`config.mk`:
```
export PLATFORM = ihp-sg13g2
export DESIGN_NAME = uart_rx_sampler_flat
export DESIGN_NICKNAME = d
export VERILOG_FILES = /design/src/rtl/uart_rx_sampler_pkg.sv /design/src/rtl/uart_rx_sampler_if.sv /design/src/rtl/uart_rx_sampler_baud_tick.sv /design/src/rtl/uart_rx_sampler.sv /design/src/flat_wrapper.sv
export SDC_FILE = /design/constraint.sdc
export NUM_CORES = 1
export LEC_CHECK = 0
export ABC_CLOCK_PERIOD_IN_PS = 2400
export BUFFER_PORTS_ARGS = -buffer_cell sg13g2_buf_2
export CORE_MARGIN = 25
export CORE_UTILIZATION = 46
export CTS_BUF_LIST = sg13g2_buf_4 sg13g2_buf_8 sg13g2_buf_16
export DETAILED_ROUTE_END_ITERATION = 12
export PLACE_DENSITY = 0.73
export RECOVER_POWER = 100
export SYNTH_ARGS = -nofsm -noshare
export SYNTH_HDL_FRONTEND = slang
export SYNTH_HIERARCHICAL = 1
export SYNTH_SLANG_ARGS = --single-unit
```
`constraint.sdc`:
```
create_clock -name clk -period 2.4 [get_ports clk]
set_clock_uncertainty 0.1 [all_clocks]
set_input_delay 0.36 -clock clk [delete_from_list [all_inputs] [get_ports clk]]
set_output_delay 0.36 -clock clk [all_outputs]
set_load 0.02 [all_outputs]
```
`src/rtl/uart_rx_sampler_pkg.sv`:
```
// Shared definitions for the UART receive sampler: FSM states, oversampling
// constants and the baud divider calculation.
// UART_RX_PARITY_EN adds the PARITY state for 8E1 frames.
package uart_pkg;

   localparam int unsigned OVERSAMPLE = 16;
   localparam int unsigned SAMPLE_A   = 7;
   localparam int unsigned SAMPLE_B   = 8;
   localparam int unsigned SAMPLE_C   = 9;

   typedef enum logic [2:0] {
      ST_IDLE   = 3'd0,
      ST_START  = 3'd1,
      ST_DATA   = 3'd2,
      ST_STOP   = 3'd3,
      ST_BREAK  = 3'd4
`ifdef UART_RX_PARITY_EN
      , ST_PARITY = 3'd5
`endif
   } uart_state_e;

   // Clocks per oversample tick, rounded to nearest and never below 1.
   function automatic int unsigned calc_div(input int unsigned fmax_mhz,
                                            input int unsigned baud);
      longint unsigned num;
      longint unsigned den;
      longint unsigned q;
      num = fmax_mhz;
      num = num * 64'd1000000;
      den = baud;
      den = den * OVERSAMPLE;
      if (den == 0) return 1;
      q = (num + den / 2) / den;
      if (q < 1) q = 1;
      return q[31:0];
   endfunction

endpackage

```
`src/rtl/uart_rx_sampler_if.sv`:
```
// Receiver-side signal bundle: serial line in, received byte and status pulses out.
// UART_RX_PARITY_EN adds the parity_err pulse.
interface uart_rx_sampler_if;

   logic       uart_rx;
   logic [7:0] rdata;
   logic       rdata_valid;
   logic       frame_err;
   logic       busy;
`ifdef UART_RX_PARITY_EN
   logic       parity_err;

   modport master (input uart_rx, output rdata, output rdata_valid,
                   output frame_err, output busy, output parity_err);
   modport slave  (output uart_rx, input rdata, input rdata_valid,
                   input frame_err, input busy, input parity_err);
`else
   modport master (input uart_rx, output rdata, output rdata_valid,
                   output frame_err, output busy);
   modport slave  (output uart_rx, input rdata, input rdata_valid,
                   input frame_err, input busy);
`endif

endinterface

```
`src/rtl/uart_rx_sampler_baud_tick.sv`:
```
// Oversample tick generator: free-running divider that pulses tick once
// every DIV clocks; restart realigns the divider to the current cycle.
module uart_baud_tick #(
   parameter int unsigned DIV = 15
) (
   input  logic clk,
   input  logic rst,
   input  logic restart,
   output logic tick
);

   localparam int unsigned CW = (DIV > 1) ? $clog2(DIV) : 1;
   localparam logic [CW-1:0] LAST = CW'(DIV - 1);

   logic [CW-1:0] cnt_q, cnt_d;

   // Divider count: wraps at DIV-1, forced to zero on restart.
   always_comb begin
      cnt_d = cnt_q;
      if (restart)
         cnt_d = '0;
      else if (cnt_q == LAST)
         cnt_d = '0;
      else
         cnt_d = cnt_q + 1'b1;
   end

   // Divider register.
   always_ff @(posedge clk or posedge rst) begin
      if (rst) cnt_q <= '0;
      else     cnt_q <= cnt_d;
   end

   assign tick = (cnt_q == LAST);

endmodule

```
`src/rtl/uart_rx_sampler.sv`:
```
// UART receiver with 16x oversampling and 3-sample majority vote per bit.
// Default build receives 8N1; defining UART_RX_PARITY_EN adds an even-parity
// bit and the parity_err pulse.
module uart_rx_sampler
   import uart_pkg::*;
#(
   parameter int unsigned FMAX_MHz = 27,
   parameter int unsigned BAUD     = 115200
) (
   input  logic              clk,
   input  logic              rst,
   uart_rx_sampler_if.master bus
);

   localparam int unsigned DIV      = calc_div(FMAX_MHz, BAUD);
   localparam logic [3:0]  IDX_A    = 4'(SAMPLE_A);
   localparam logic [3:0]  IDX_B    = 4'(SAMPLE_B);
   localparam logic [3:0]  IDX_C    = 4'(SAMPLE_C);
   localparam logic [3:0]  IDX_LAST = 4'(OVERSAMPLE - 1);

   uart_state_e state_q, state_d;

   logic       sync1_q, sync1_d;
   logic       sync2_q, sync2_d;
   logic       prev_q, prev_d;
   logic [3:0] tick_cnt_q, tick_cnt_d;
   logic [2:0] bit_cnt_q, bit_cnt_d;
   logic [7:0] shift_q, shift_d;
   logic [1:0] votes_q, votes_d;
   logic [7:0] rdata_q, rdata_d;
   logic       valid_q, valid_d;
   logic       ferr_q, ferr_d;
`ifdef UART_RX_PARITY_EN
   logic       perr_q, perr_d;
   logic       par_bad_q, par_bad_d;
`endif

   logic rx_s;
   logic fall;
   logic start_accept;
   logic tick;
   logic decide;
   logic majority;

   assign rx_s         = sync2_q;
   assign fall         = prev_q & ~sync2_q;
   assign start_accept = (state_q == ST_IDLE) && fall;
   // Each bit is resolved on its last vote tick; the state for the next bit
   // takes over for the remaining ticks, which leaves room for a new start
   // edge in the tail of the stop bit.
   assign decide       = tick && (tick_cnt_q == IDX_C);
   assign majority     = (votes_q[1] & votes_q[0]) | (votes_q[1] & rx_s) | (votes_q[0] & rx_s);

   uart_baud_tick #(.DIV(DIV)) u_baud_tick (
      .clk     (clk),
      .rst     (rst),
      .restart (start_accept),
      .tick    (tick)
   );

   // State register.
   always_ff @(posedge clk or posedge rst) begin
      if (rst) state_q <= ST_IDLE;
      else     state_q <= state_d;
   end

   // Next-state selection from edges and per-bit majority decisions.
   always_comb begin
      state_d = state_q;
      case (state_q)
         ST_IDLE:   if (fall)   state_d = ST_START;
         ST_START:  if (decide) state_d = majority ? ST_IDLE : ST_DATA;
`ifdef UART_RX_PARITY_EN
         ST_DATA:   if (decide && bit_cnt_q == 3'd7) state_d = ST_PARITY;
         ST_PARITY: if (decide) state_d = ST_STOP;
`else
         ST_DATA:   if (decide && bit_cnt_q == 3'd7) state_d = ST_STOP;
`endif
         ST_STOP:   if (decide) state_d = majority ? ST_IDLE : ST_BREAK;
         ST_BREAK:  if (rx_s)   state_d = ST_IDLE;
         default:               state_d = ST_IDLE;
      endcase
   end

   // Datapath and output pulses: synchronizer, tick/bit counters, votes, shift register.
   always_comb begin
      sync1_d    = bus.uart_rx;
      sync2_d    = sync1_q;
      prev_d     = sync2_q;
      tick_cnt_d = tick_cnt_q;
      bit_cnt_d  = bit_cnt_q;
      shift_d    = shift_q;
      votes_d    = votes_q;
      rdata_d    = rdata_q;
      valid_d    = 1'b0;
      ferr_d     = 1'b0;
`ifdef UART_RX_PARITY_EN
      perr_d     = 1'b0;
      par_bad_d  = par_bad_q;
`endif

      if (start_accept)
         tick_cnt_d = '0;
      else if (tick && state_q != ST_IDLE)
         tick_cnt_d = (tick_cnt_q == IDX_LAST) ? '0 : tick_cnt_q + 4'd1;

      if (tick && tick_cnt_q == IDX_A) votes_d[1] = rx_s;
      if (tick && tick_cnt_q == IDX_B) votes_d[0] = rx_s;

      if (decide) begin
         case (state_q)
            ST_START: bit_cnt_d = '0;
            ST_DATA: begin
               shift_d   = {majority, shift_q[7:1]};
               bit_cnt_d = bit_cnt_q + 3'd1;
            end
`ifdef UART_RX_PARITY_EN
            ST_PARITY: par_bad_d = (^shift_q) ^ majority;
`endif
            ST_STOP: begin
               if (!majority)
                  ferr_d = 1'b1;
`ifdef UART_RX_PARITY_EN
               else if (par_bad_q)
                  perr_d = 1'b1;
`endif
               else begin
                  valid_d = 1'b1;
                  rdata_d = shift_q;
               end
            end
            default: ;
         endcase
      end
   end

   // Datapath registers.
   always_ff @(posedge clk or posedge rst) begin
      if (rst) begin
         sync1_q    <= 1'b1;
         sync2_q    <= 1'b1;
         prev_q     <= 1'b1;
         tick_cnt_q <= '0;
         bit_cnt_q  <= '0;
         shift_q    <= '0;
         votes_q    <= '1;
         rdata_q    <= '0;
         valid_q    <= 1'b0;
         ferr_q     <= 1'b0;
`ifdef UART_RX_PARITY_EN
         perr_q     <= 1'b0;
         par_bad_q  <= 1'b0;
`endif
      end else begin
         sync1_q    <= sync1_d;
         sync2_q    <= sync2_d;
         prev_q     <= prev_d;
         tick_cnt_q <= tick_cnt_d;
         bit_cnt_q  <= bit_cnt_d;
         shift_q    <= shift_d;
         votes_q    <= votes_d;
         rdata_q    <= rdata_d;
         valid_q    <= valid_d;
         ferr_q     <= ferr_d;
`ifdef UART_RX_PARITY_EN
         perr_q     <= perr_d;
         par_bad_q  <= par_bad_d;
`endif
      end
   end

   assign bus.rdata       = rdata_q;
   assign bus.rdata_valid = valid_q;
   assign bus.frame_err   = ferr_q;
   assign bus.busy        = (state_q != ST_IDLE);
`ifdef UART_RX_PARITY_EN
   assign bus.parity_err  = perr_q;
`endif

endmodule
```
`src/flat_wrapper.sv`:
```
// flat-port wrapper written by rule: the top's interface ports become plain ports
module uart_rx_sampler_flat import uart_pkg::*;
#(
   parameter int unsigned FMAX_MHz = 27,
   parameter int unsigned BAUD     = 115200
)
  (clk, rst, bus_uart_rx, bus_rdata, bus_rdata_valid, bus_frame_err, bus_busy);
  uart_rx_sampler_if bus_i ();
  input  logic clk;
  input  logic rst;
  input wire logic [$bits(bus_i.uart_rx)-1:0] bus_uart_rx;
  output wire logic [$bits(bus_i.rdata)-1:0] bus_rdata;
  output wire logic [$bits(bus_i.rdata_valid)-1:0] bus_rdata_valid;
  output wire logic [$bits(bus_i.frame_err)-1:0] bus_frame_err;
  output wire logic [$bits(bus_i.busy)-1:0] bus_busy;
  assign bus_i.uart_rx = bus_uart_rx;
  assign bus_rdata = bus_i.rdata;
  assign bus_rdata_valid = bus_i.rdata_valid;
  assign bus_frame_err = bus_i.frame_err;
  assign bus_busy = bus_i.busy;
  uart_rx_sampler #(.FMAX_MHz(FMAX_MHz), .BAUD(BAUD)) u_core (.clk(clk), .rst(rst), .bus(bus_i));
endmodule
```
`ihp-sg13g2_excerpts/config.mk`:
```
# Some lines of ihp-sg13g2/config.mk
# A value set with ?= is a default, which the design's own settings replace.
export DONT_USE_CELLS += \
sg13g2_lgcp_1 \
sg13g2_sighold \
sg13g2_slgcp_1 \
sg13g2_dfrbp_2
export IO_PLACER_V ?= Metal2
export IO_PLACER_H ?= Metal3
export CORE_MARGIN ?= 17.5
export PLACE_DENSITY ?= 0.65
export MIN_ROUTING_LAYER    ?= Metal2
export MAX_ROUTING_LAYER    ?= Metal5
```
`ihp-sg13g2_excerpts/tech.lef`:
```
# Some lines of ihp-sg13g2/lef/sg13g2_tech.lef
LAYER Metal2
  TYPE ROUTING ;
  DIRECTION VERTICAL ;
  PITCH 0.48 ;
  WIDTH 0.20 ;
END Metal2
LAYER Metal3
  TYPE ROUTING ;
  DIRECTION HORIZONTAL ;
  PITCH 0.42 ;
  WIDTH 0.20 ;
END Metal3
LAYER Metal4
  TYPE ROUTING ;
  DIRECTION VERTICAL ;
  PITCH 0.48 ;
  WIDTH 0.20 ;
END Metal4
LAYER Metal5
  TYPE ROUTING ;
  DIRECTION HORIZONTAL ;
  PITCH 0.42 ;
  WIDTH 0.20 ;
END Metal5
# Some lines of ihp-sg13g2/lef/sg13g2_stdcell.lef
SITE CoreSite
  CLASS CORE ;
  SIZE 0.48 BY 3.78 ;
END CoreSite
```
`ihp-sg13g2_excerpts/setRC.tcl`:
```
# Some lines of ihp-sg13g2/setRC.tcl
# Resistance in kohm and capacitance in pF, per um of wire. Final timing uses extracted values instead.
set_layer_rc -layer Metal2 -resistance 2.53519E-03 -capacitance 1.69121E-04
set_layer_rc -layer Metal3 -resistance 1.54329E-03 -capacitance 1.82832E-04
set_layer_rc -layer Metal4 -resistance 6.31424E-04 -capacitance 1.66454E-04
set_layer_rc -layer Metal5 -resistance 6.84051E-04 -capacitance 8.57431E-05
set_wire_rc -signal -resistance 2.07259E-03 -capacitance 1.73072E-04
set_wire_rc -clock -resistance 2.48603E-03 -capacitance 1.44812E-04
```
`ihp-sg13g2_excerpts/cells.lib`:
```
/* An excerpt, not the whole library; the values are those that the flow read. Cells: for some kinds
   of gate, the type with the most total area after synthesis of the first run. Some cells of the
   worst setup path after layout of the first run are included. Some of that path's arcs have their
   delay table, with only the index points near the path's slews and loads. Of an arc's conditions,
   only those that set its delay on the path are kept. Other cells, attributes and tables are
   omitted. */
/* ihp-sg13g2/lib/sg13g2_stdcell_typ_1p20V_25C.lib */
library (sg13g2_stdcell_typ_1p20V_25C) {
  delay_model : table_lookup;
  capacitive_load_unit (1,pf);
  leakage_power_unit : "1pW";
  time_unit : "1ns";
  voltage_unit : "1V";
  input_threshold_pct_fall : 50;
  input_threshold_pct_rise : 50;
  nom_temperature : 25;
  nom_voltage : 1.2;
  output_threshold_pct_fall : 50;
  output_threshold_pct_rise : 50;
  slew_lower_threshold_pct_fall : 20;
  slew_lower_threshold_pct_rise : 20;
  slew_upper_threshold_pct_fall : 80;
  slew_upper_threshold_pct_rise : 80;
  operating_conditions (sg13g2_stdcell_typ_1p20V_25C) {
    process : 1;
    temperature : 25;
    voltage : 1.2;
  }
  lu_table_template (TIMING_DELAY_7x7ds1) {
    variable_1 : input_net_transition;
    variable_2 : total_output_net_capacitance;
  }
  cell (sg13g2_and2_1) {
    area : 9.072;
    pin (X) {
      direction : "output";
      function : "(A*B)";
      timing () {
        related_pin : "B";
        timing_sense : positive_unate;
        timing_type : combinational;
        cell_rise (TIMING_DELAY_7x7ds1) {
          index_1 ("0.0186, 0.0966, 0.174");
          index_2 ("0.001, 0.0234, 0.039");
          values ( \
            "0.0708644, 0.139707, 0.183297", \
            "0.101782, 0.171414, 0.21506", \
            "0.12286, 0.19369, 0.237393" \
          );
        }
      }
    }
    pin (A) {
      direction : "input";
      capacitance : 0.00254256;
      rise_capacitance : 0.00254437;
      fall_capacitance : 0.00254074;
    }
    pin (B) {
      direction : "input";
      capacitance : 0.00253612;
      rise_capacitance : 0.0025895;
      fall_capacitance : 0.00248274;
    }
  }
  cell (sg13g2_dfrbpq_1) {
    area : 48.9888;
    cell_leakage_power : 510.516;
    pin (Q) {
      direction : "output";
      function : "IQ";
      timing () {
        related_pin : "CLK";
        timing_sense : non_unate;
        timing_type : rising_edge;
        cell_rise (TIMING_DELAY_7x7ds1) {
          index_1 ("0.0186, 0.0966");
          index_2 ("0.0234, 0.039");
          values ( \
            "0.221556, 0.264872", \
            "0.259702, 0.303134" \
          );
        }
      }
    }
    pin (CLK) {
      direction : "input";
      capacitance : 0.00276968;
      rise_capacitance : 0.00296935;
      fall_capacitance : 0.00253673;
    }
    pin (D) {
      direction : "input";
      capacitance : 0.00141962;
      rise_capacitance : 0.00140953;
      fall_capacitance : 0.00142972;
    }
    pin (RESET_B) {
      direction : "input";
      capacitance : 0.00508666;
      rise_capacitance : 0.00509659;
      fall_capacitance : 0.00507838;
    }
    ff (IQ,IQN) {
      clear : "RESET_B'";
      clocked_on : "CLK";
      next_state : "D";
    }
  }
  cell (sg13g2_mux2_1) {
    area : 18.144;
    cell_leakage_power : 246.339;
    pin (X) {
      direction : "output";
      function : "(!S*A0)+(S*A1)";
      timing () {
        related_pin : "S";
        timing_sense : negative_unate;
        timing_type : combinational;
        when : "(A0 * !A1)";
        cell_fall (TIMING_DELAY_7x7ds1) {
          index_1 ("0.0966, 0.174, 0.3294, 0.6408");
          index_2 ("0.001, 0.0234");
          values ( \
            "0.171992, 0.237997", \
            "0.193266, 0.259153", \
            "0.223782, 0.289763", \
            "0.268417, 0.334422" \
          );
        }
      }
    }
    pin (A0) {
      direction : "input";
      capacitance : 0.00278055;
      rise_capacitance : 0.00282301;
      fall_capacitance : 0.00273808;
    }
    pin (A1) {
      direction : "input";
      capacitance : 0.00288461;
      rise_capacitance : 0.0029269;
      fall_capacitance : 0.00284232;
    }
    pin (S) {
      direction : "input";
      capacitance : 0.00505031;
      rise_capacitance : 0.00509659;
      fall_capacitance : 0.00500403;
    }
  }
  cell (sg13g2_nand3_1) {
    area : 9.072;
    cell_leakage_power : 87.1848;
    pin (Y) {
      direction : "output";
      function : "!(A*B*C)";
      timing () {
        related_pin : "C";
        timing_sense : negative_unate;
        timing_type : combinational;
        cell_fall (TIMING_DELAY_7x7ds1) {
          index_1 ("0.0966, 0.174, 0.3294");
          index_2 ("0.001, 0.0234");
          values ( \
            "0.0828929, 0.223763", \
            "0.099889, 0.250183", \
            "0.123249, 0.295429" \
          );
        }
      }
    }
    pin (A) {
      direction : "input";
      capacitance : 0.00287977;
      rise_capacitance : 0.00291574;
      fall_capacitance : 0.0028438;
    }
    pin (B) {
      direction : "input";
      capacitance : 0.00300949;
      rise_capacitance : 0.00311491;
      fall_capacitance : 0.00290407;
    }
    pin (C) {
      direction : "input";
      capacitance : 0.00297917;
      rise_capacitance : 0.00310025;
      fall_capacitance : 0.00285809;
    }
  }
  cell (sg13g2_nor2_1) {
    area : 7.2576;
    pin (Y) {
      direction : "output";
      function : "!(A+B)";
      timing () {
        related_pin : "B";
        timing_sense : negative_unate;
        timing_type : combinational;
        cell_rise (TIMING_DELAY_7x7ds1) {
          index_1 ("0.0186, 0.0966, 0.174");
          index_2 ("0.001, 0.0234");
          values ( \
            "0.0354437, 0.167884", \
            "0.0583183, 0.203188", \
            "0.0706742, 0.236449" \
          );
        }
      }
    }
    pin (A) {
      direction : "input";
      capacitance : 0.00304068;
      rise_capacitance : 0.00301218;
      fall_capacitance : 0.00306918;
    }
    pin (B) {
      direction : "input";
      capacitance : 0.00291906;
      rise_capacitance : 0.00299277;
      fall_capacitance : 0.00284534;
    }
  }
}
```
# [The excerpt's cells in the synthesized netlist of the first run]
[synth_cells_by_type] cell_type="dfrbpq_1" count=37 total_area_um2=1812.6
[synth_cells_by_type] cell_type="mux2_1" count=18 total_area_um2=326.6
[synth_cells_by_type] cell_type="nand3_1" count=12 total_area_um2=108.9
[synth_cells_by_type] cell_type="nor2_1" count=12 total_area_um2=87.1
[synth_cells_by_type] cell_type="and2_1" count=2 total_area_um2=18.1
[synth_cells_by_type] cell_type="other types (24)" count=66 total_area_um2=662.2
[synth_cells_by_type] cell_type="all cells" count=147 total_area_um2=3015.5

# [Slew, load and delay along the final worst setup path of the first run]
# Loads are pin plus wire capacitance. Wire resistance can move a delay away from a plain table lookup.
[layout_path_start] path_kind="register -> register" launch_clock_arrival_ns=0.2196
[layout_arcs] cell_type="dfrbpq_1" pins="CLK to Q" edge_in_out="rise to rise" wire_delay_in_ns=0.0000 input_slew_ns=0.0396 fanout=4 load_pF=0.0255 arc_delay_ns=0.2376 t_out_ns=0.4571
[layout_arcs] cell_type="nand3_1" pins="C to Y" edge_in_out="rise to fall" wire_delay_in_ns=0.0002 input_slew_ns=0.1094 fanout=2 load_pF=0.0097 arc_delay_ns=0.1406 t_out_ns=0.5980
[layout_arcs] cell_type="nor2_1" pins="B to Y" edge_in_out="fall to rise" wire_delay_in_ns=0.0002 input_slew_ns=0.1077 fanout=2 load_pF=0.0071 arc_delay_ns=0.1003 t_out_ns=0.6985
[layout_arcs] cell_type="and2_1" pins="B to X" edge_in_out="rise to rise" wire_delay_in_ns=0.0001 input_slew_ns=0.0876 fanout=4 load_pF=0.0185 arc_delay_ns=0.1526 t_out_ns=0.8511
[layout_arcs] cell_type="nand4_1" pins="C to Y" edge_in_out="rise to fall" wire_delay_in_ns=0.0002 input_slew_ns=0.0858 fanout=4 load_pF=0.0158 arc_delay_ns=0.2210 t_out_ns=1.0723
[layout_arcs] cell_type="nor3_1" pins="B to Y" edge_in_out="fall to rise" wire_delay_in_ns=0.0002 input_slew_ns=0.2089 fanout=2 load_pF=0.0116 arc_delay_ns=0.2207 t_out_ns=1.2931
[layout_arcs] cell_type="buf_1" pins="A to X" edge_in_out="rise to rise" wire_delay_in_ns=0.0002 input_slew_ns=0.1909 fanout=8 load_pF=0.0466 arc_delay_ns=0.2385 t_out_ns=1.5318
[layout_arcs] cell_type="mux2_1" pins="S to X" edge_in_out="rise to fall" wire_delay_in_ns=0.0008 input_slew_ns=0.1950 fanout=1 load_pF=0.0038 arc_delay_ns=0.2056 t_out_ns=1.7382
[layout_path_end] t_arrival_ns=1.7382 t_required_ns=2.4018 setup_slack_ns=0.6636

==> impl_results.md, run 1 <==
* Run status: finished, final reports clean
* PwrDens at 408.7 nW/µm²
* Top cell type by total area after synthesis: dfrbpq_1
* Setup TNS at 0 ns
* Lkg Pwr at 209.6 nW
* CTS Buffer Depth at 2
* Post-synthesis sequential area ratio at 60.11%
* Post-route ant nets at 0
* Core area at 6363 µm²
* DP Area at 3121 µm²
* Most frequent cells in the layout: 37 x dfrbpq_1, 20 x buf_1, 18 x mux2_1, 12 x nor2_1, 12 x nand3_1
* Die Wd at 131.0 µm
* Post-Synthesis Cells at 147
* Syn_nets at 150
* Global route overflow at 0
* Post-CTS sizing at 0
* Cell-internal power at 1.091 mW
* Flop pwr share at 72.2%
* Worst R2R Start: u_core/u_baud_tick/cnt_q[3]
* Port-buffer cells at 13
* Fin. Hold Viols at 0
* Largest net degree at the start of global routing at 9
* Hold_buf cts at 0
* Number of global-route vias before repair at 1142
* RSZ-0062 raised after global routing: false
* Final Instance Area at 3230 µm²
* CTS clk-pin slew, worst paths at 0.04 ns
* I/O pin count at 14
* Max_slew headroom at 88.07%
* Crit Path Max Fanout at 8
* DR WL/cell at 23.76 µm
* Worst path arrival time at 1.74 ns
* Comb power frac at 7.0%
* Hold crit path type: reg -> reg
* Yosys cell types at 29
* Synth Warn # at 5
* Synth area leaders: dfrbpq_1 60%, mux2_1 11%, nand3_1 3.6%
* Post-synth top area share at 60.11%
* Number of CTS-inserted buffers at 9
* DR iter-0 viols at 82
* Starting Density at 47.39%
* Diode count at 0
* Part of the power in the clock network at 20.8%
* Worst-Skew Late Latency at 0.22 ns
* Number of max-fanout violations in the final report at 0
* Area Overhead vs Synth at 7.100%
* FILL cells at 361
* H-tree Lvls at 3
* Initial antenna violation count at 0
* WHS Path Cells at 0
* Setup CP Type: reg -> reg
* Worst hold endpoint: u_core/prev_d
* Die Ht at 131.0 µm
* Worst-Margin Slew at 0.2992 ns
* Post-DP HPWL at 3165 µm
* First-pass GRT wire length at 6955 µm
* Pre-antenna DRT Iters at 4
* FF-to-FF End: u_core/bus.rdata[0]
* Switch share at 17.34%
* Crit end category: flip-flop
* Fin crit period at 1.736 ns
* Synthesized cell area at 3016 µm²
* Peak supply drop at 2.809 mV
* Mean Syn Cell Area at 20.51 µm²
* Max Fclk at 575.9 MHz
* Via/cell ratio at 6.483
* Nets at 178
* Most common cell after layout, fill and taps aside: dfrbpq_1
* Clock sinks at 37
* Wl on Metal2 at 2182 µm
* Setup Viol. Count Final at 0
* DR WL Metal3 at 1877 µm
* WP data required at 2.40 ns
* DR vias at 1141
* MaxCap Viol Count at 0
* GRT Util Overall at 3.627%
* Final wirelength at 4182 µm
* Site Rows at 21
* HP Start: u_core/sync1_q
* N_taps at 0
* Drt drc at 0
* Worst R2R Path Depth at 7
* Die area at 17150 µm²
* Critical Path Source Type: flip-flop
* Final Wtd Congestion at 0.4808
* Multi-input gate area at 1061 µm²
* Clk root buf: buf_4
* Fraction of layout cells with a size suffix above 1 at 7.955%
* Post-CTS Setup Bufs at 0
* Synth Register Bits at 37
* R2R Setup Slk at 0.66 ns
* Psw at 0.2289 mW
* Metal4 wire len at 122 µm
* Final period util at 72.35%
* TritonCTS clock tree: done
* Reg area at 1813 µm²
* Slew Limit Fails at 0
[routing by layer]
layer | up-vias | part of all wire [%] | GRT usage, %
Metal2 | 516 | 52 | 9.208
Metal5 | - | 0 | 0
Metal3 | 35 | 45 | 5.697
Metal1 | 590 | - | -
Metal4 | 0 | 2.9 | 0
[metrics by stage]
step	total power, mW	cells	hold slack, ns	setup slack (ns)	util (%)
CTS	1.330	176	0.09887	0.7278	51.35
detailed placement	1.054	164	0.08614	0.7386	49.04
global placement	1.042	164	0.08479	0.8299	49.04
global route	1.374	176	0.1026	0.4515	50.76
finish	1.320	176	0.09829	0.6636	50.76
floorplan	1.025	147	0.08358	1.056	-
[cells in the mapped netlist]
master / n
nor3_2: 2
nand3b_1: 2
or2_1: 2
o21ai_1: 7
nor2b_1: 3
a22oi_1: 1
nand2b_2: 1
nand2b_1: 3
inv_4: 1
inv_1: 8
a21o_1: 1
nand3_1: 12
nand2_1: 10
mux2_1: 18
and2_2: 1
or3_1: 1
buf_2: 1
dfrbpq_1: 37
buf_4: 1
nand4_1: 4
xor2_1: 2
and2_1: 2
nor3_1: 3
a21oi_1: 7
xnor2_1: 1
nor2_1: 12
mux2_2: 1
nor2_2: 1
buf_8: 2
[power groups by stage]
stage               combinational [mW]  sequential (mW)  clock [mW]
floorplan                       0.0743            0.951           0
global placement                0.0859            0.956           0
detailed placement              0.0921            0.962           0
CTS                             0.0936            0.952       0.284
global route                     0.105            0.959       0.310
finish                          0.0925            0.952       0.275
[worst max-delay path by stage]
stage | cells after the start | start | end
6_report | 7 | u_core/u_baud_tick/cnt_q[3] | u_core/bus.rdata[0]
5_1_grt | 7 | u_core/u_baud_tick/cnt_q[3] | u_core/bus.rdata[0]
4_1_cts | 7 | u_core/u_baud_tick/cnt_q[3] | u_core/bus.rdata[0]
3_5_place_dp | 7 | u_core/u_baud_tick/cnt_q[3] | u_core/bus.rdata[0]
3_3_place_gp | 7 | u_core/u_baud_tick/cnt_q[3] | u_core/bus.rdata[1]
2_1_floorplan | 7 | u_core/u_baud_tick/cnt_q[3] | u_core/bus.rdata[0]
[kinds of logic after synthesis]
| group | Yosys count | share of synthesized area [%] |
|---|---|---|
| AND/OR/NAND/NOR | 59 | 17.81 |
| flip-flops | 37 | 60.11 |
| multiplexers | 19 | 11.49 |
| AO/OA/AOI/OAI | 16 | 4.993 |
| buffers and inverters | 13 | 4.152 |
| XOR/XNOR | 3 | 1.444 |
[state kept, by name, summed over array words and instances (netlist names)]
signal,count
u_core/prev_q,1
u_core/sync1_q,1
u_core/u_baud_tick/cnt_q,4
u_core/bus.frame_err,1
u_core/shift_q,8
u_core/bus.rdata,8
u_core/bit_cnt_q,3
u_core/prev_d,1
u_core/state_q,3
u_core/tick_cnt_q,4
u_core/votes_q,2
u_core/bus.rdata_valid,1
[critical path, cell delays in order (launching register included)]
cell      delay, ns
dfrbpq_1       0.24
nand3_1        0.14
nor2_1         0.10
and2_1         0.15
nand4_1        0.22
nor3_1         0.22
buf_1          0.24
mux2_1         0.21
[cell type report]
| cell class | instances | share of cell area, % |
|---|---|---|
| Sequential cell | 37 | 56.12 |
| Multi-Input combinational cell | 97 | 32.87 |
| Timing Repair Buffer | 21 | 4.775 |
| Clock buffer | 9 | 4.045 |
| Inverter | 9 | 1.685 |
| Clock inverter | 3 | 0.5056 |
Power figures use the tool's default switching activity.
==> run 2, diff against run 1 <==
--- a/config.mk
+++ b/config.mk
@@ -5,13 +5,14 @@
 export SDC_FILE = /design/constraint.sdc
 export NUM_CORES = 1
 export LEC_CHECK = 0
-export ABC_CLOCK_PERIOD_IN_PS = 2400
+export ABC_AREA = 1
+export ABC_CLOCK_PERIOD_IN_PS = 1500
 export BUFFER_PORTS_ARGS = -buffer_cell sg13g2_buf_2
 export CORE_MARGIN = 25
 export CORE_UTILIZATION = 46
 export CTS_BUF_LIST = sg13g2_buf_4 sg13g2_buf_8 sg13g2_buf_16
 export DETAILED_ROUTE_END_ITERATION = 12
-export PLACE_DENSITY = 0.73
+export PLACE_DENSITY = 0.75
 export RECOVER_POWER = 100
 export SYNTH_ARGS = -nofsm -noshare
 export SYNTH_HDL_FRONTEND = slang
==> constraint.sdc (replaced) <==
create_clock -name clk -period 1.5 [get_ports clk]
set_clock_uncertainty 0.1 [all_clocks]
set_input_delay 0.225 -clock clk [delete_from_list [all_inputs] [get_ports clk]]
set_output_delay 0.225 -clock clk [all_outputs]
set_load 0.02 [all_outputs]
==> impl_results.md, run 2 <==
* Run status: finished, final reports clean
* Finished Layout Cells at 241 (+37%)
* Switch share at 18.90% (+1.6 points)
* Setup CP Type: reg -> reg
* Lkg Pwr at 198.8 nW (-5.2%)
* Post-Synthesis Cells at 204 (+39%)
* R2R Setup Slk at 0.12 ns (-0.54 ns)
* WHS Path Cells at 0 (unchanged)
* Top cell type by total area after synthesis: dfrbpq_1
* Crit Path Max Fanout at 4 (-4)
* Peak supply drop at 6.864 mV (+140%)
* Post-CTS sizing at 0 (unchanged)
* Clk root buf: buf_4
* Crit end category: flip-flop
* WP data required at 1.50 ns (-0.90 ns)
* Post-synthesis sequential area ratio at 57.88% (-2.2 points)
* Comb power frac at 11.2% (+4.2 points)
* Max_slew headroom at 91.08% (+3.0 points)
* Synth Warn # at 5 (unchanged)
* Yosys cell types at 19 (-34%)
* Diode count at 0 (unchanged)
* DR vias at 1311 (+15%)
* TritonCTS clock tree: done
* Hold crit path type: reg -> reg
* Worst hold endpoint: u_core/prev_d
* DR WL/cell at 18.18 µm (-23%)
* Fin crit period at 1.377 ns (-0.3590 ns)
* Drt drc at 0 (unchanged)
* Core area at 6477 µm² (+1.8%)
* Post-synth top area share at 57.88% (-2.2 points)
* Site Rows at 21 (unchanged)
* PwrDens at 628.8 nW/µm² (+54%)
* Max Fclk at 726.0 MHz (+26%)
* Slew Limit Fails at 0 (unchanged)
* FILL cells at 384 (+6.4%)
* Pre-antenna DRT Iters at 4 (unchanged)
* Final core occ at 53.36% (+2.6 points)
* FF-to-FF End: u_core/bus.rdata[5]
* Critical Path Source Type: flip-flop
* Synth Register Bits at 37 (unchanged)
* Cell-internal power at 1.762 mW (+62%)
* Worst-Margin Slew at 0.2236 ns (-0.07552 ns)
* Most common cell after layout, fill and taps aside: nand2_1
* Largest net degree at the start of global routing at 9 (unchanged)
* Starting Density at 48.35% (+0.96 points)
* Number of CTS-inserted buffers at 9 (unchanged)
* DR iter-0 viols at 77 (-6.1%)
* Via/cell ratio at 5.440 (-16%)
* Number of max-fanout violations in the final report at 0 (unchanged)
* Placed insts at 226 (+38%)
* Synthesized cell area at 3132 µm² (+3.9%)
* N_taps at 0 (unchanged)
* CTS clk-pin slew, worst paths at 0.04 ns (about the same)
* GRT Util Overall at 3.837% (+0.21 points)
* Synth area leaders: dfrbpq_1 58%, nand2_1 14%, nor2_1 6.0%
* Psw at 0.4108 mW (+79%)
* CP startpoint: u_core/u_baud_tick/cnt_q[1]
* Most frequent cells in the layout: 61 x nand2_1, 37 x dfrbpq_1, 29 x inv_1, 27 x nor2_1, 22 x buf_1
* Setup Viol. Count Final at 0 (unchanged)
* Mean Syn Cell Area at 15.35 µm² (-25%)
* Clock sinks at 37 (unchanged)
* Fin. Hold Viols at 0 (unchanged)
* Nets at 243 (+37%)
* Worst-Skew Late Latency at 0.22 ns (about the same)
* Post-DP HPWL at 3372 µm (+6.5%)
* Syn_nets at 207 (+38%)
* Area Overhead vs Synth at 10.37%
* Most numerous cell in the Yosys netlist: nand2_1
* First-pass GRT wire length at 7437 µm (+6.9%)
* Main synth FF type: dfrbpq_1
* Die Ht at 132.5 µm (+1.2%)
* Post-route ant nets at 0 (unchanged)
* Part of the power in the clock network at 20.3% (-0.5 points)
* H-tree Lvls at 3 (unchanged)
* Global route overflow at 0 (unchanged)
* Initial antenna violation count at 0 (unchanged)
* Worst path arrival time at 1.38 ns (-0.36 ns)
* Final wirelength at 4381 µm (+4.8%)
* RSZ-0062 raised after global routing: true
* Die Wd at 132.5 µm (+1.2%)
* Final Wtd Congestion at 0.4590 (-4.5%)
* Fraction of layout cells with a size suffix above 1 at 10.79% (+2.8 points)
* Die area at 17560 µm² (+2.4%)
* Flop pwr share at 68.6% (-3.6 points)
* I/O pin count at 14 (unchanged)
* Worst R2R Path Depth at 12 (+5)
* MaxCap Viol Count at 0 (unchanged)
* Worst R2R Start: u_core/u_baud_tick/cnt_q[1]
* Final period util at 91.83% (+19 points)
* HP Start: u_core/sync1_q
* CTS Buffer Depth at 2 (unchanged)
* Number of global-route vias before repair at 1316 (+15%)
* Port-buffer cells at 13 (unchanged)
* Synth top cells by count: 61 x nand2_1, 37 x dfrbpq_1, 26 x inv_1, 26 x nor2_1, 9 x o21ai_1
[run 2: cell count changes in the layout (fill, tap and decap cells not counted), moves of 3 or more]
cell | before | now
nand4_1 | 4 | 0
buf_2 | 1 | 4
nand2_2 | 0 | 6
and2_1 | 3 | 0
nor2_2 | 1 | 4
inv_1 | 11 | 29
nor2_1 | 12 | 27
mux2_1 | 18 | 0
nand2_1 | 10 | 61
nand3_1 | 12 | 8
[run 2: worst max-delay path, cell delays in order, from the launching register on]
cell and delay (ns):
dfrbpq_1 0.22, nand2_1 0.07, inv_1 0.04, nand2_2 0.05, inv_1 0.08, nand2_2 0.07
inv_2 0.03, nand3_1 0.14, buf_1 0.11, nor3_2 0.10, buf_1 0.13, nand2_1 0.06
nand2_1 0.04
[run 2: routing by layer]
metal / wire, µm / up-vias / global-route usage [%] / share of wire (%)
Metal1: - / 726 / - / -
Metal2: 2457 / 569 / 9.966 / 56
Metal4: 57 / 0 / 0 / 1.3
Metal3: 1867 / 16 / 5.860 / 43
Metal5: 0 / - / 0 / 0
[run 2: worst max-delay path by stage]
stage	endpoint	slack, ns	depth (start not counted)
3_3_place_gp	u_core/shift_q[2]	0.18	11
2_1_floorplan	u_core/shift_q[1]	0.26	11
3_5_place_dp	u_core/shift_q[2]	0.09	11
6_report	u_core/bus.rdata[5]	0.12	12
5_1_grt	u_core/bus.rdata[3]	-0.006	12
4_1_cts	u_core/shift_q[2]	0.07	11
[run 2: area by class of cell]
class	count	area (µm²)	share of cell area, %
flip-flops and latches	37	1813	52.44
multi-input cells	137	1129	32.65
repair buffers	27	212.3	6.142
inverters	28	156.0	4.514
clock buffers	9	130.6	3.780
clock inverters	3	16.33	0.4724
[run 2: timing repair]
action | in CTS | in global routing
endpoints found under the setup margin | 0 | 16
hold endpoints to repair | 1 | 0
hold buffers | 1 | 0
setup buffers | 0 | 2
[run 2: power by group through the flow]
stage          logic, mW  clock network [mW]  registers [mW]
3_3_place_gp       0.248                   0            1.50
2_1_floorplan      0.200                   0            1.49
3_5_place_dp       0.251                   0            1.51
5_1_grt            0.280               0.503            1.50
6_report           0.243               0.441            1.49
4_1_cts            0.254               0.458            1.49
[run 2: cells by family after synthesis]
group,share of synthesized area [%]
AO/OA/AOI/OAI,4.925
XOR/XNOR,1.390
buffers and inverters,5.968
flip-flops,57.88
AND/OR/NAND/NOR,29.84
[run 2: metrics by stage]
| stage | hold WS [ns] | power [mW] | setup TNS, ns | worst slack, ns | instance area [µm²] |
|---|---|---|---|---|---|
| 2_1_floorplan | 0.08358 | 1.694 | 0 | 0.2557 | 3132 |
| 3_5_place_dp | 0.08909 | 1.757 | 0 | 0.08898 | 3302 |
| 4_1_cts | 0.1002 | 2.202 | 0 | 0.07433 | 3466 |
| 5_1_grt | 0.1087 | 2.279 | -0.01817 | -0.006162 | 3456 |
| 6_report | 0.09822 | 2.173 | 0 | 0.1225 | 3456 |
| 3_3_place_gp | 0.08450 | 1.752 | 0 | 0.1809 | 3302 |
==> run 3, diff against run 2 <==
--- a/config.mk
+++ b/config.mk
@@ -6,14 +6,15 @@
 export NUM_CORES = 1
 export LEC_CHECK = 0
 export ABC_AREA = 1
-export ABC_CLOCK_PERIOD_IN_PS = 1500
+export ABC_CLOCK_PERIOD_IN_PS = 1400
 export BUFFER_PORTS_ARGS = -buffer_cell sg13g2_buf_2
 export CORE_MARGIN = 25
-export CORE_UTILIZATION = 46
+export CORE_UTILIZATION = 58
 export CTS_BUF_LIST = sg13g2_buf_4 sg13g2_buf_8 sg13g2_buf_16
 export DETAILED_ROUTE_END_ITERATION = 12
-export PLACE_DENSITY = 0.75
+export PLACE_DENSITY = 0.87
 export RECOVER_POWER = 100
+export SLEW_MARGIN = 20
 export SYNTH_ARGS = -nofsm -noshare
 export SYNTH_HDL_FRONTEND = slang
 export SYNTH_HIERARCHICAL = 1
==> constraint.sdc (replaced) <==
create_clock -name clk -period 1.4 [get_ports clk]
set_clock_uncertainty 0.1 [all_clocks]
set_input_delay 0.21 -clock clk [delete_from_list [all_inputs] [get_ports clk]]
set_output_delay 0.21 -clock clk [all_outputs]
set_load 0.02 [all_outputs]
==> impl_results.md, run 3 (synthesized netlist as in run 2, its figures left out) <==
* Worst setup slack after layout at 0.1312 ns (+0.008637 ns)
* Setup TNS at 0 ns (unchanged)
* Nets at 247 (+1.6%)
* Critical Path Source Type: flip-flop
* Die area at 15250 µm² (-13%)
* Max Fclk at 788.1 MHz (+8.6%)
* RSZ-0062 raised after global routing: false
* Largest net degree at the start of global routing at 9 (unchanged)
* Setup Viol. Count Final at 0 (unchanged)
* CTS Buffer Depth at 2 (unchanged)
* Most frequent cells in the layout: 63 x nand2_1, 36 x dfrbpq_1, 28 x inv_1, 26 x buf_1, 26 x nor2_1
* Max_slew headroom at 91.77% (+0.69 points)
* Area Overhead vs Synth at 11.30%
* Initial antenna violation count at 0 (unchanged)
* Post-route ant nets at 0 (unchanged)
* FILL cells at 282 (-27%)
* H-tree Lvls at 3 (unchanged)
* Number of CTS-inserted buffers at 9 (unchanged)
* Critical path depth in cells at 11 (-1)
* Worst-Skew Late Latency at 0.22 ns (about the same)
* MaxCap Viol Count at 0 (unchanged)
* Place WS at 0.09427 ns (+0.005291 ns)
* Worst-Margin Slew at 0.2064 ns (-0.01721 ns)
* Number of max-fanout violations in the final report at 0 (unchanged)
* First-pass GRT wire length at 7941 µm (+6.8%)
* Clk root buf: buf_4
* Pre-antenna DRT Iters at 4 (unchanged)
* Fin crit period at 1.269 ns (-0.1086 ns)
* Die Ht at 123.5 µm (-6.8%)
* Starting Density at 59.76% (+11 points)
* Drt drc at 0 (unchanged)
* Slowest-stage cell, CP: dfrbpq_2
* FF-to-FF End: u_core/shift_q[3]
* Lkg Pwr at 120.9 nW (-39%)
* Global route overflow at 0 (unchanged)
* GRT Util Overall at 4.607% (+0.77 points)
* Final Instance Area at 3485 µm² (+0.84%)
* R2R Setup Slk at 0.13 ns (about the same)
* Slowest cell delay on critical path at 0.19 ns (-0.03 ns)
* Final Hold Slack at 0.09573 ns (-0.002485 ns)
* Diode count at 0 (unchanged)
* Core area at 5240 µm² (-19%)
* Slew Limit Fails at 0 (unchanged)
* Setup CP Type: reg -> reg
* Worst R2R Path Depth at 11 (-1)
* Fraction of layout cells with a size suffix above 1 at 11.02% (+0.23 points)
* DR WL/cell at 18.55 µm (+2.0%)
* Post-DP HPWL at 3467 µm (+2.8%)
* Crit path max-delay family: simple AND/OR/NAND/NOR gates
* Die Wd at 123.5 µm (-6.8%)
* WP data required at 1.40 ns (-0.10 ns)
* Worst path bufs/invs at 4 (-1)
* DP Area at 3335 µm² (+0.99%)
* Peak supply drop at 4.953 mV (-28%)
* Site Rows at 19 (-9.5%)
* CTS clk-pin slew, worst paths at 0.04 ns (about the same)
* Hold crit path type: reg -> reg
* Crit end category: flip-flop
* Final period util at 90.63% (-1.2 points)
* Final wirelength at 4544 µm (+3.7%)
* Final Wtd Congestion at 0.4512 (-1.7%)
* N_taps at 0 (unchanged)
* Total power draw at 2.360 mW (+8.6%)
* PwrDens at 677.1 nW/µm² (+7.7%)
* Worst R2R Start: u_core/u_baud_tick/cnt_q[3]
* Crit Path Max Fanout at 6 (+2)
* TritonCTS clock tree: done
* Worst path arrival time at 1.27 ns (-0.11 ns)
* Port-buffer cells at 13 (unchanged)
* Clock sinks at 37 (unchanged)
* Fin. Hold Viols at 0 (unchanged)
* Most common cell after layout, fill and taps aside: nand2_1
* Via/cell ratio at 5.424 (-0.28%)
* Run status: finished, final reports clean
* I/O pin count at 14 (unchanged)
* HP Start: u_core/sync1_q
* DR iter-0 viols at 73 (-5.2%)
* CP cell instances: inv_1 -> nor2_2 -> nand2_2 -> inv_2 -> nand2_2 -> inv_2 -> nand3_1 -> nor2_2 -> buf_1 -> nand2_1 -> o21ai_1
* Worst hold endpoint: u_core/prev_d
* Number of global-route vias before repair at 1347 (+2.4%)
* WHS Path Cells at 0 (unchanged)
* DR vias at 1329 (+1.4%)
run 3: cell types whose count changed in the layout (fill, tap and decap cells not counted), sizes merged:
| cell | previous run | this run |
|---|---|---|
| buf | 35 | 39 |
run 3: metal layers:
metal	wire (µm)	track usage [%]	up-vias	share of wire, %
Metal5	0	0	-	0
Metal1	-	-	736	-
Metal3	1863	6.589	22	41
Metal4	110	0	0	2.4
Metal2	2571	12.53	571	57
run 3: report_power, final:
| part | internal (mW) | total, mW | switching [mW] |
|---|---|---|---|
| sequential | 1.55 | 1.58 | 0.0368 |
| clock | 0.242 | 0.480 | 0.238 |
| combinational | 0.116 | 0.298 | 0.182 |
run 3: worst max path at each step:
stage	startpoint	endpoint
after floorplan	u_core/u_baud_tick/cnt_q[1]	u_core/shift_q[1]
after global placement	u_core/u_baud_tick/cnt_q[3]	u_core/bit_cnt_q[0]
after detailed placement	u_core/u_baud_tick/cnt_q[3]	u_core/bit_cnt_q[0]
after CTS	u_core/u_baud_tick/cnt_q[3]	u_core/bit_cnt_q[0]
after global routing	u_core/u_baud_tick/cnt_q[3]	u_core/shift_q[4]
final	u_core/u_baud_tick/cnt_q[3]	u_core/shift_q[3]
run 3: area by class of cell:
type                       count  area (µm²)  area share (%)
sequential                    37        1814           52.06
multi-input combinational    137        1125           32.27
inverter                      28       157.9           4.529
clock buffer                   9       130.6           3.748
clock inverter                 3       16.33          0.4685
timing repair buffer          31       241.3           6.923
run 3: worst register-to-register path, stage by stage (launching register included):
cell	delay (ns)
dfrbpq_2	0.19
inv_1	0.04
nor2_2	0.05
nand2_2	0.06
inv_2	0.05
nand2_2	0.06
inv_2	0.03
nand3_1	0.15
nor2_2	0.17
buf_1	0.15
nand2_1	0.06
o21ai_1	0.04
run 3: through the flow:
step | util [%] | cells
final | 66.52 | 245
after global routing | 66.52 | 245
after CTS | 66.76 | 243
after detailed placement | 63.64 | 230
after global placement | 63.64 | 230
after floorplan | - | 204
run 3: repair_timing:
item / 4_1_cts / 5_1_grt
setup buffers: 0 / 2
hold endpoints to repair: 1 / 0
resized for setup: 0 / 2
endpoints found under the setup margin: 0 / 16
hold buffers: 1 / 0
